<file path="src/rtl/jt900h_ramwr.sv">
// CPU write path to 16-bit RAM: splits a byte/word/long write at any byte
// address into halfword or single-lane accesses, TLCS-900 little-endian lanes.
module jt900h_ramwr #(
  parameter int WE_LEN = 2
)(
  input  logic        clk,
  input  logic        rst,
  input  logic        cen,
  input  logic        req_we,
  input  logic [23:0] req_addr,
  input  logic [31:0] req_din,
  input  logic [1:0]  req_size,
  output logic        busy,
  output logic        done,
  output logic [23:0] ram_addr,
  output logic [15:0] ram_din,
  output logic        ram_we,
  output logic [1:0]  ram_dsn
);

  typedef enum logic [1:0] {IDLE, SETUP, HOLD} state_t;

  localparam logic [2:0] CNT_LAST = 3'(WE_LEN - 1);

  state_t      st, st_nx;
  logic [23:0] cur;
  logic [31:0] shift;
  logic [2:0]  rem, rem_after, cnt;
  logic [1:0]  cons;
  logic        armed;
  logic        accept, byte_acc, hold_last;

  always_comb begin
    accept    = (st == IDLE) && req_we && armed;
    byte_acc  = cur[0] || (rem == 3'd1);
    hold_last = (cnt == CNT_LAST);
    rem_after = rem - {1'b0, cons};
    st_nx     = st;
    case (st)
      IDLE:    if (accept) st_nx = SETUP;
      SETUP:   st_nx = HOLD;
      HOLD:    if (hold_last) st_nx = (rem_after == 3'd0) ? IDLE : SETUP;
      default: st_nx = IDLE;
    endcase
  end

  always_ff @(posedge clk or negedge rst) begin
    if (!rst)     st <= IDLE;
    else if (cen) st <= st_nx;
  end

  always_ff @(posedge clk or negedge rst) begin
    if (!rst) begin
      busy     <= 1'b0;
      done     <= 1'b0;
      ram_we   <= 1'b0;
      ram_dsn  <= 2'b11;
      ram_addr <= 24'd0;
      ram_din  <= 16'd0;
      cur      <= 24'd0;
      shift    <= 32'd0;
      rem      <= 3'd0;
      cnt      <= 3'd0;
      cons     <= 2'd0;
      armed    <= 1'b1;
    end else begin
      // done is a single clk pulse regardless of cen
      done <= 1'b0;
      if (cen) begin
        case (st)
          IDLE: begin
            if (accept) begin
              cur   <= req_addr;
              shift <= req_din;
              case (req_size)
                2'b01:   rem <= 3'd2;
                2'b10:   rem <= 3'd4;
                default: rem <= 3'd1;
              endcase
              busy  <= 1'b1;
              armed <= 1'b0;
            end else if (!req_we) begin
              armed <= 1'b1;
            end
          end
          SETUP: begin
            ram_addr <= {cur[23:1], 1'b0};
            ram_we   <= 1'b1;
            cnt      <= 3'd0;
            if (byte_acc) begin
              cons    <= 2'd1;
              ram_dsn <= cur[0] ? 2'b01 : 2'b10;
              ram_din <= {shift[7:0], shift[7:0]};
            end else begin
              cons    <= 2'd2;
              ram_dsn <= 2'b00;
              ram_din <= shift[15:0];
            end
          end
          HOLD: begin
            if (hold_last) begin
              ram_we  <= 1'b0;
              ram_dsn <= 2'b11;
              shift   <= (cons == 2'd2) ? (shift >> 16) : (shift >> 8);
              cur     <= cur + {22'd0, cons};
              rem     <= rem_after;
              if (rem_after == 3'd0) begin
                busy <= 1'b0;
                done <= 1'b1;
              end
            end else begin
              cnt <= cnt + 3'd1;
            end
          end
          default: ;
        endcase
      end
    end
  end

endmodule

</file>
<file path="config.mk">
export PLATFORM = ihp-sg13g2
export DESIGN_NAME = jt900h_ramwr
export DESIGN_NICKNAME = d
export VERILOG_FILES = /design/src/rtl/jt900h_ramwr.sv
export SDC_FILE = /design/constraint.sdc
export NUM_CORES = 1
export LEC_CHECK = 0
export BUFFER_PORTS_ARGS = -buffer_cell sg13g2_buf_2
export CAP_MARGIN = 30
export CORE_MARGIN = 20
export CORE_UTILIZATION = 50
export CTS_BUF_LIST = sg13g2_buf_8
export CTS_CLUSTER_DIAMETER = 100
export DETAILED_ROUTE_END_ITERATION = 7
export HOLD_SLACK_MARGIN = 0.02
export PLACE_DENSITY = 0.79
export SLEW_MARGIN = 20
export SYNTH_ARGS = -nofsm -noshare
export SYNTH_HDL_FRONTEND = slang
export SYNTH_SLANG_ARGS = --single-unit
</file>
<file path="constraint.sdc">
create_clock -name clk -period 1.95 [get_ports clk]
set_clock_uncertainty 0.2 [all_clocks]
set_input_delay 0.39 -clock clk [delete_from_list [all_inputs] [get_ports clk]]
set_output_delay 0.39 -clock clk [all_outputs]
set_load 0.05 [all_outputs]
</file>
* Yosys cells after proc, flatten, opt, wreduce, memory -nomap -nowiden *
Cells that the tools add are included.

word-level totals
  register bits = 111
  memory bits (read-only) = 0
  logic and storage cells = 77
  memories kept = 0
  latch bits = 0
  RAM bits = 0
  input port bits = 62

cells by class
  $mul = 0
  equal/unequal tests = 12
  shifts and indexed selects = 0
  muxes and demuxes = 35
  reductions and logical operators = 14
  order comparisons = 0
  $add $sub $neg = 3
  divide/modulo/power cells = 0
  bitwise operators = 0

operators with widths
  kind                                            count
  2-to-1 mux 24 bit                               3
  2-to-1 mux 32 bit                               2
  case mux 32 bit (2 select lines)                1
  case mux 24 bit (2 select lines)                1
  adder 24 x 2 -> 24 bit                          1
  case mux 3 bit (2 select lines)                 3
  2-to-1 mux 16 bit                               1
  2-to-1 mux 2 bit                                6
  AND reduction 3 bit                             4
  2-to-1 mux 1 bit                                11
  2-to-1 mux 3 bit                                3
  inequality test 2 bit (second input constant)   4
  == test 2 bit (second input constant)           3
  == test 3 x 1 -> 1 bit (second input constant)  2
  case mux 2 bit (3 select lines)                 1
  AND reduction 5 bit                             1
  == test 2 x 1 -> 1 bit (second input constant)  2
  case mux 1 bit (2 select lines)                 2
  case mux 2 bit (2 select lines)                 1
  AND reduction 4 bit                             1
  nonzero test 2 bit                              2
  adder 3 x 1 -> 3 bit (second input constant)    1
  logical NOT 3 bit                               1
  subtractor 3 x 2 -> 3 bit                       1
  5 further kinds                                 6

* Longest topological paths before layout *
Gate-level depths: netlist of run 1.

  depth after elaboration = 6
  gate-level depth with buffers = 9

* Least setup slack after synthesis of run 1 *
Ideal clock, no wire load.

  path kind = input to register
  start = input cen
  end = register cons[0]
  arrival time = 1.189 ns
  library setup time = 0.119 ns
  cell stages on the path = 9
  setup slack = 0.442 ns
  cells stage by stage = buf_2 -> nand2_1 -> nand2b_1 -> buf_2 -> or3_1 -> buf_2 -> buf_2 -> o21ai_1 -> inv_1

on the way
  cells in the longest elaborated chain, start to end = 1

ends and longest elaborated chain
  what                           RTL line  text
  from (decl)                    8         input logic cen,
  AND reduction 2 bit (no line)  --
  to (signal assigned)           64        cons <= 2'd0;
  to (signal assigned)           91        cons <= 2'd1;
  to (signal assigned)           95        cons <= 2'd2;
  to (decl)                      29        logic [1:0] cons;

Every way passes these cells.
A chain may end at the register's enable or synchronous reset.

* Worst setup path in the final report of run 1 *
  start = register cur[5]
  end = register cur[22]

on the way
  cells in the longest elaborated chain, start to end = 3

ends and longest elaborated chain
  what                              RTL line  text
  from (decl)                       26        logic [23:0] cur;
  from (signal assigned)            73        cur <= req_addr;
  from (signal assigned)            105       cur <= cur + {22'd0, cons};
  adder 24 x 2 -> 24 bit            105
  2-to-1 mux 24 bit                 101       if (hold_last) begin
  case mux 24 bit (2 select lines)  70        case (st)

Every way passes these cells. The select of a mux whose other input is x is not followed.

==> impl_metrics.json, run 1 <==
{
  "synthesis.area_um2": 10200,
  "finalNetCount": 824,
  "insertion_delay_ps": 230,
  "via_per_inst": 6.47,
  "synth_nets": 668,
  "cp_num_buf_inv": 0,
  "hold_buffers": 0,
  "cts_max_level": 4,
  "clk_transition_reported_paths_ps": 30,
  "grt_usage_pct": 8.47,
  "critPathMaxFanout": 7,
  "slowest_stage": "or4_1",
  "drv_fanout": 1,
  "gp_congestion": 0.504,
  "finalCoreUtilization_pct": 58.9,
  "yosysUniqueCellTypes": 34,
  "violations": "fanout limit",
  "critPathKind": "register to register",
  "clock_path_buffers": 2,
  "setup_slack_ps": 233,
  "leakagePower_nw": 578,
  "die_h_um": 183,
  "diodes": 0,
  "fmax_ghz": 0.582,
  "cts_repair_resize_count": 0,
  "cts_tree": "built",
  "metal3_length_um": 9020,
  "dieArea_um2": 33500,
  "clock-sinks": 111,
  "n_fill_cell": 1063,
  "ios": 107,
  "worstMarginPinSlew_ps": 358,
  "tap_cells": 0,
  "rsz0062_at_grt": "no",
  "drv_slew": 0,
  "drt_iter0_drc": 383,
  "totalWireLength_um": 21300,
  "min_period_over_period_pct": 88.1,
  "wl_per_cell_um": 28.0,
  "max_stage_delay_ps": 330,
  "ys_ff_latch": 111,
  "die_width_um": 183,
  "start_util_pct": 51.4,
  "synthCells": 606,
  "hp-class": "register to register",
  "synth_top_flop_cell": "dfrbpq_1",
  "synth.avg_cell_area_um2": 16.9,
  "cp-start-kind": "register",
  "cts_buffers": 17,
  "grt_max_degree": 17,
  "layout-drive-gt1-share_pct": 18.3,
  "worstSetupEndpointType": "register",
  "worstPathArrival_ps": 1620,
  "powerDensity_nw_per_um2": 779,
  "yosysSeqAreaShare_pct": 53.1,
  "maxSlewHeadroom_pct": 85.7,
  "period_needed_ps": 1720,
  "tns_ps": 0,
  "status": "complete, but fails checks",
  "ant_nets": 0,
  "vias": 4925,
  "grt-ovfl-total": 0,
  "ys.warnings.count": 1,
  "core_um2": 19900,
  "syn_to_final_growth_pct": 14.7,
  "root_buffer": "buf_8",
  "num_rows": 37,
  "ir_drop_uv": 10100,
  "wl_metal4_um": 1130,
  "crit_required_ps": 1850,
  "maxCapViolCount": 0,
  "grt_pass1_vias": 4876,
  "fin_hold_ws_ps": 82.6,
  "pre_cts_ws_ps": 205,
  "path_cells": "nand4_1 -> or4_1 -> nor3_2 -> a21oi_1 -> nor4_2",
  "grt_first_pass_wirelength_um": 32500,
  "design_power_total_mw": 9.15,
  "firstDrtPassIters": 4,
  "finalSetupViolations": 0,
  "drc": 0,
  "finalHoldViolCount": 0,
  "dp_hpwl_um": 17100,
  "cp_top_family": "simple AND/OR/NAND/NOR gates",
  "numPortBuffers": 105,
  "postCtsSetupBuffers": 0,
  "antenna_found_initial": 0,
  "wl_metal2_um": 11100
}
-- placed cells by master, fill, tap and decap left out --
master,n
or2_1,4
a221oi_1,6
nor4_2,3
nor3_2,1
a22oi_1,19
xor2_1,3
nand2b_1,6
or3_2,1
a21oi_1,58
nor2_2,1
and4_1,6
buf_8,17
o21ai_1,83
dfrbpq_1,111
nor3_1,11
and2_1,14
nand3_1,21
mux2_1,33
a21o_1,14
buf_4,1
buf_2,114
nor2b_1,19
nor4_1,5
buf_1,71
a21oi_2,1
or3_1,1
or4_1,3
xnor2_1,2
inv_1,35
nand4_1,8
tielo,1
nand2_1,52
nor2_1,35
and3_1,1
-- worst reg2reg max path: cells and delay by family, from the launching register on --
family,cells,stage delay [ps]
flops,1,230
compound gates,1,160
simple gates,4,990
-- where the power goes --
part           internal, mW  switching [mW]
Sequential             4.47           0.509
Combinational          1.12            1.90
Clock                 0.637           0.519
-- synth_stat cells (2+ instances only) --
| library cell | count | area share [%] |
|---|---|---|
| or4_1 | 3 | 0.42 |
| nor2b_1 | 19 | 1.7 |
| nand2_1 | 52 | 3.7 |
| xor2_1 | 3 | 0.42 |
| a22oi_1 | 19 | 2.0 |
| or2_1 | 4 | 0.35 |
| inv_1 | 34 | 1.8 |
| nor2_1 | 35 | 2.5 |
| buf_4 | 5 | 0.71 |
| a21oi_1 | 58 | 5.1 |
| and4_1 | 6 | 0.85 |
| mux2_1 | 33 | 5.8 |
| buf_2 | 13 | 1.2 |
| dfrbpq_1 | 111 | 53 |
| nor3_1 | 11 | 0.97 |
| xnor2_1 | 2 | 0.28 |
| nand3_1 | 21 | 1.9 |
| a21o_1 | 14 | 1.7 |
| nand2b_1 | 6 | 0.53 |
| o21ai_1 | 83 | 7.3 |
| a221oi_1 | 6 | 0.85 |
| buf_1 | 28 | 2.0 |
| buf_8 | 3 | 0.69 |
| and2_1 | 14 | 1.2 |
| nand4_1 | 8 | 0.85 |
| nor4_2 | 3 | 0.64 |
| nor4_1 | 5 | 0.53 |
-- layout make-up --
type	count	area (um2)	area share (%)
Sequential cell	111	5440	46.3
Tie cell	1	7.26	0.0617
Clock inverter	1	5.44	0.0463
Clock buffer	17	401	3.41
Inverter	34	185	1.57
Multi-Input combinational cell	411	4150	35.3
Timing Repair Buffer	186	1560	13.3
-- path summary, 6_finish.rpt --
check | startpoint | slack, ps | end | cells after the start
worst min register to register | ram_addr[16] | 80 | ram_addr[16] | 2
worst max register to register | cur[5] | 230 | cur[22] | 5
min in group asynchronous | rst | 370 | done | 2
worst max-delay path | cur[5] | 230 | cur[22] | 5
worst min-delay path | ram_addr[16] | 80 | ram_addr[16] | 2
max in group asynchronous | rst | 870 | cur[15] | 3
-- flip-flops by register name (all words and copies together) (netlist names) --
signal    count
shift        32
ram_din      16
cur          24
rem           3
done          1
busy          1
ram_dsn       2
armed         1
cons          2
ram_we        1
ram_addr     23
cnt           3
st            2
-- routing by layer --
layer   GRT usage (%)  share of wire (%)
Metal2           21.9                 52
Metal3           12.7                 42
Metal4          0.363                5.3
Metal5              0               0.11
-- cells by family (layout without fill, tap and decap cells) --
kind of cell | Yosys count | after routing | synth area share (%)
buf+inv | 83 | 238 | 6.34
xor+xnor | 5 | 5 | 0.708
simple gates | 192 | 192 | 16.8
mux | 33 | 33 | 5.84
other cells | 1 | 1 | 0.0708
flops | 111 | 111 | 53.1
compound gates | 181 | 181 | 17.2
-- stage by stage --
stage | cell area (um2) | instances
2_1_floorplan | 10200 | 606
3_3_place_gp | 11300 | 743
3_5_place_dp | 11300 | 743
4_1_cts | 11800 | 761
5_1_grt | 11800 | 761
6_report | 11800 | 761
Power figures use the tool's default switching activity.
==> run 2, diff against run 1 <==
--- a/config.mk
+++ b/config.mk
@@ -8,12 +8,12 @@
 export BUFFER_PORTS_ARGS = -buffer_cell sg13g2_buf_2
 export CAP_MARGIN = 30
 export CORE_MARGIN = 20
-export CORE_UTILIZATION = 50
+export CORE_UTILIZATION = 58
 export CTS_BUF_LIST = sg13g2_buf_8
 export CTS_CLUSTER_DIAMETER = 100
 export DETAILED_ROUTE_END_ITERATION = 7
 export HOLD_SLACK_MARGIN = 0.02
-export PLACE_DENSITY = 0.79
+export PLACE_DENSITY = 0.89
 export SLEW_MARGIN = 20
 export SYNTH_ARGS = -nofsm -noshare
 export SYNTH_HDL_FRONTEND = slang
==> impl_metrics.json, run 2 (synthesis gave the netlist of run 1 again) <==
{
  "grt_usage_pct": 9.53,
  "antenna_found_initial": 0,
  "fmax_ghz": 0.584,
  "maxSlewHeadroom_pct": 79.6,
  "maxCapViolCount": 0,
  "grt_max_degree": 17,
  "root_buffer": "buf_8",
  "dp_hpwl_um": 16900,
  "finalHoldViolCount": 0,
  "hp-class": "register to register",
  "grt_first_pass_wirelength_um": 33400,
  "worstPathArrival_ps": 1600,
  "netSwitchingPower_mw": 2.96,
  "ant_nets": 0,
  "reg_top3": "shift x32, cur x24, ram_addr x23",
  "largest_register_ffs": 32,
  "internal-power_mw": 6.22,
  "die_width_um": 173,
  "seqCellArea_um2": 5440,
  "n_fill_cell": 796,
  "worstMarginPinSlew_ps": 510,
  "wl_per_cell_um": 28.2,
  "clk_transition_reported_paths_ps": 30,
  "layout-drive-gt1-share_pct": 18.0,
  "cts_buffers": 17,
  "ios": 107,
  "setup_slack_ps": 236,
  "tap_cells": 0,
  "clock_path_buffers": 2,
  "drt_iter0_drc": 367,
  "rrSetupSlack_ps": 240,
  "num_rows": 34,
  "hold_buffers": 0,
  "totalWireLength_um": 21300,
  "start_util_pct": 60.2,
  "layout_common_cells": "111 x dfrbpq_1, 111 x buf_2, 83 x o21ai_1",
  "min_period_over_period_pct": 87.9,
  "drc": 0,
  "critPathMaxFanout": 7,
  "fin_hold_ws_ps": 85.0,
  "dieArea_um2": 29900,
  "tns_ps": 0,
  "status": "complete, but fails checks",
  "grt-ovfl-total": 0,
  "drv_slew": 0,
  "swShare_pct": 32.2,
  "cts_repair_resize_count": 0,
  "diodes": 0,
  "cp-start-kind": "register",
  "powerDensity_nw_per_um2": 784,
  "via_per_inst": 6.57,
  "crit_required_ps": 1840,
  "critPathKind": "register to register",
  "p_comb_share_pct": 33.0,
  "pwr-share-seq_pct": 54.4,
  "ir_drop_uv": 7520,
  "multi_input_area_um2": 4150,
  "vias": 4964,
  "clkPwrFrac_pct": 12.7,
  "numPortBuffers": 105,
  "gp_congestion": 0.503,
  "cts_tree": "built",
  "core_um2": 17000,
  "rsz0062_at_grt": "no",
  "drv_fanout": 1,
  "violations": "fanout limit",
  "period_needed_ps": 1710,
  "regMostFlops": "shift",
  "pre_cts_ws_ps": 156,
  "insertion_delay_ps": 230,
  "finalSetupViolations": 0,
  "cts_max_level": 4,
  "leakagePower_nw": 407,
  "firstDrtPassIters": 4,
  "worstSetupEndpointType": "register",
  "die_h_um": 173,
  "syn_to_final_growth_pct": 14.3,
  "clock-sinks": 111,
  "finalNetCount": 818,
  "grt_pass1_vias": 4957,
  "postCtsSetupBuffers": 0
}
run 2: cell types whose count changed in the layout (fill, tap and decap cells not counted):
cell | before | now
buf_1 | 71 | 68
buf_8 | 17 | 18
buf_4 | 1 | 0
buf_2 | 114 | 111
run 2: per-stage QoR:
step                      instance area (um2)  power, mW  instances  utilization [%]
after floorplan                         10200       7.11        606                -
after global placement                  11300       7.84        737             66.4
after detailed placement                11300       8.01        737             66.4
after CTS                               11700       9.19        755             68.8
after global routing                    11700       9.60        755             68.8
final                                   11700       9.18        755             68.8
run 2: worst paths after layout:
check,from,endpoint,depth (start not counted)
setup / recovery,cur[3],cur[22],5
hold / removal,ram_addr[10],ram_addr[10],2
setup reg to reg,cur[3],cur[22],5
hold reg to reg,ram_addr[10],ram_addr[10],2
max in group asynchronous,rst,ram_addr[19],3
min in group asynchronous,rst,shift[23],1
run 2: final cells by class:
class / count / area share [%]
Clock inverter: 1 / 0.0465
Clock buffer: 17 / 3.42
Inverter: 34 / 1.58
Tie cell: 1 / 0.0620
Timing Repair Buffer: 180 / 13.0
Multi-Input combinational cell: 411 / 35.5
Sequential cell: 111 / 46.4
run 2: critical path, cell delays in order, from the launching register on:
cell and delay, ps:
dfrbpq_1 240, nand4_1 270, or4_1 340, nor3_2 260, a21oi_1 150, nor4_2 120
run 2: per-layer routing:
metal,GRT usage [%],wire [um],vias to the layer above
Metal1,-,-,2496
Metal2,24.8,11300,2282
Metal3,14.1,8970,186
Metal4,0.539,1070,0
Metal5,0,0,-
run 2: power groups by stage:
stage	sequential, mW	clock, mW	combinational (mW)
after floorplan	5.43	0	1.68
after global placement	4.96	0	2.88
after detailed placement	5.02	0	3.00
after CTS	4.99	1.18	3.02
after global routing	5.08	1.24	3.28
final	4.99	1.16	3.03
==> run 3, diff against run 2 <==
--- a/config.mk
+++ b/config.mk
@@ -5,7 +5,7 @@
 export SDC_FILE = /design/constraint.sdc
 export NUM_CORES = 1
 export LEC_CHECK = 0
-export BUFFER_PORTS_ARGS = -buffer_cell sg13g2_buf_2
+export BUFFER_PORTS_ARGS = -buffer_cell sg13g2_buf_4
 export CAP_MARGIN = 30
 export CORE_MARGIN = 20
 export CORE_UTILIZATION = 58
@@ -13,6 +13,7 @@
 export CTS_CLUSTER_DIAMETER = 100
 export DETAILED_ROUTE_END_ITERATION = 7
 export HOLD_SLACK_MARGIN = 0.02
+export MAX_ROUTING_LAYER = Metal4
 export PLACE_DENSITY = 0.89
 export SLEW_MARGIN = 20
 export SYNTH_ARGS = -nofsm -noshare
==> impl_metrics.json, run 3 (synthesis gave the netlist of run 1 again) <==
{
  "rr_endpoint": "cur[22]",
  "finalHoldViolCount": 0,
  "firstDrtPassIters": 5,
  "rrSetupSlack_ps": 180,
  "fin_area_um2": 12300,
  "drv_fanout": 1,
  "endpoint": "cur[22]",
  "diodes": 0,
  "largest_register_ffs": 32,
  "cts_max_level": 4,
  "die_width_um": 173,
  "period_needed_ps": 1770,
  "r2r-start": "cur[4]",
  "fmax_ghz": 0.566,
  "powerDensity_nw_per_um2": 765,
  "drc": 0,
  "pwr-share-seq_pct": 53.1,
  "cts_tree": "built",
  "crit_required_ps": 1830,
  "clk_transition_reported_paths_ps": 30,
  "hold_buffers": 0,
  "clkPwrFrac_pct": 12.3,
  "worstPathArrival_ps": 1650,
  "num_rows": 34,
  "vias": 5155,
  "clock_path_buffers": 2,
  "worst-path-stages": 5,
  "ant_nets": 0,
  "tns_ps": 0,
  "tap_cells": 0,
  "finalSetupViolations": 0,
  "numPortBuffers": 105,
  "max_stage_delay_ps": 330,
  "dpl_cell_area_um2": 11900,
  "grt-ovfl-total": 0,
  "p_comb_share_pct": 34.6,
  "rsz0062_at_grt": "no",
  "n_fill_cell": 736,
  "grt_max_degree": 17,
  "start_util_pct": 60.2,
  "core_um2": 17000,
  "violations": "fanout limit",
  "maxSlewHeadroom_pct": 80.2,
  "hp-class": "register to register",
  "critPathMaxFanout": 7,
  "final_common_cell": "dfrbpq_1",
  "regMostFlops": "shift",
  "min_period_over_period_pct": 90.6,
  "internal-power_mw": 6.42,
  "postCtsSetupBuffers": 0,
  "antenna_found_initial": 0,
  "grt_pass1_vias": 5100,
  "layout-drive-gt1-share_pct": 18.1,
  "status": "complete, but fails checks",
  "syn_to_final_growth_pct": 20.2,
  "grt_usage_pct": 13.9,
  "dp_hpwl_um": 17500,
  "worstSetupEndpointType": "register",
  "cts_buffers": 17,
  "layout_common_cells": "111 x dfrbpq_1, 105 x buf_4, 83 x o21ai_1",
  "critPathKind": "register to register",
  "netSwitchingPower_mw": 3.01,
  "cts_repair_resize_count": 0,
  "cp_num_buf_inv": 0,
  "ios": 107,
  "swShare_pct": 31.9,
  "totalWireLength_um": 22100,
  "via_per_inst": 6.81,
  "worstMarginPinSlew_ps": 497,
  "slowest_stage": "or4_1",
  "insertion_delay_ps": 230,
  "finalNetCount": 820,
  "ir_drop_uv": 9300,
  "die_h_um": 173,
  "grt_first_pass_wirelength_um": 34900,
  "reg2regPathDepth": 5,
  "wl_per_cell_um": 29.2,
  "root_buffer": "buf_8",
  "cp_top_family": "simple AND/OR/NAND/NOR gates",
  "gp_congestion": 0.625,
  "reg_top3": "shift x32, cur x24, ram_addr x23",
  "drv_slew": 0,
  "cp-start-kind": "register",
  "critPathLaunch": "cur[4]",
  "path_cells": "nand4_1 -> or4_1 -> nor3_2 -> a21oi_1 -> nor4_2",
  "clock-sinks": 111,
  "worstHoldStart": "ram_addr[10]",
  "drt_iter0_drc": 480,
  "leakagePower_nw": 390,
  "dieArea_um2": 29900,
  "maxCapViolCount": 0
}
-- run 3: how the worst min path moves through the flow --
stage | endpoint | depth (start not counted)
3_3_place_gp | ram_addr[10] | 2
2_1_floorplan | ram_dsn[0] | 2
4_1_cts | ram_addr[10] | 2
3_5_place_dp | ram_addr[10] | 2
5_1_grt | ram_addr[10] | 2
6_report | ram_addr[10] | 2
-- run 3: layout make-up --
cell class,count,area (um2),area share [%]
clock inverter,1,5.44,0.0442
tie,1,7.26,0.0589
sequential,111,5440,44.2
clock buffer,17,401,3.26
timing repair buffer,182,2130,17.3
multi-input combinational,411,4150,33.7
inverter,34,185,1.50
-- run 3: per-stage QoR --
stage               utilization, %  cells  power (mW)  hold WS [ps]  worst slack [ps]
floorplan                        -    606        7.11          66.7               442
global placement              69.9    739        8.08          74.6               252
detailed placement            69.9    739        8.25          79.9               216
CTS                           72.3    757        9.44          89.0               196
global route                  72.3    757        9.87           106              58.5
finish                        72.3    757        9.43          88.4               183
-- run 3: metal layers --
metal | wire [um] | track usage (%)
Metal3 | 9210 | 14.6
Metal5 | 0 | -
Metal2 | 11500 | 26.3
Metal4 | 1360 | 0.389
-- run 3: power by group through the flow --
stage               Sequential (mW)  Clock (mW)  Combinational, mW
floorplan                      5.43           0               1.68
global placement               4.99           0               3.09
detailed placement             5.03           0               3.21
CTS                            5.01        1.17               3.25
global route                   5.10        1.25               3.52
finish                         5.01        1.16               3.26
-- run 3: tightest hold or removal path: cells and delay by family, from the launching register on --
| kind | cells | cell delay, ps |
|---|---|---|
| flops | 1 | 180 |
| simple gates | 1 | 40 |
| compound gates | 1 | 40 |
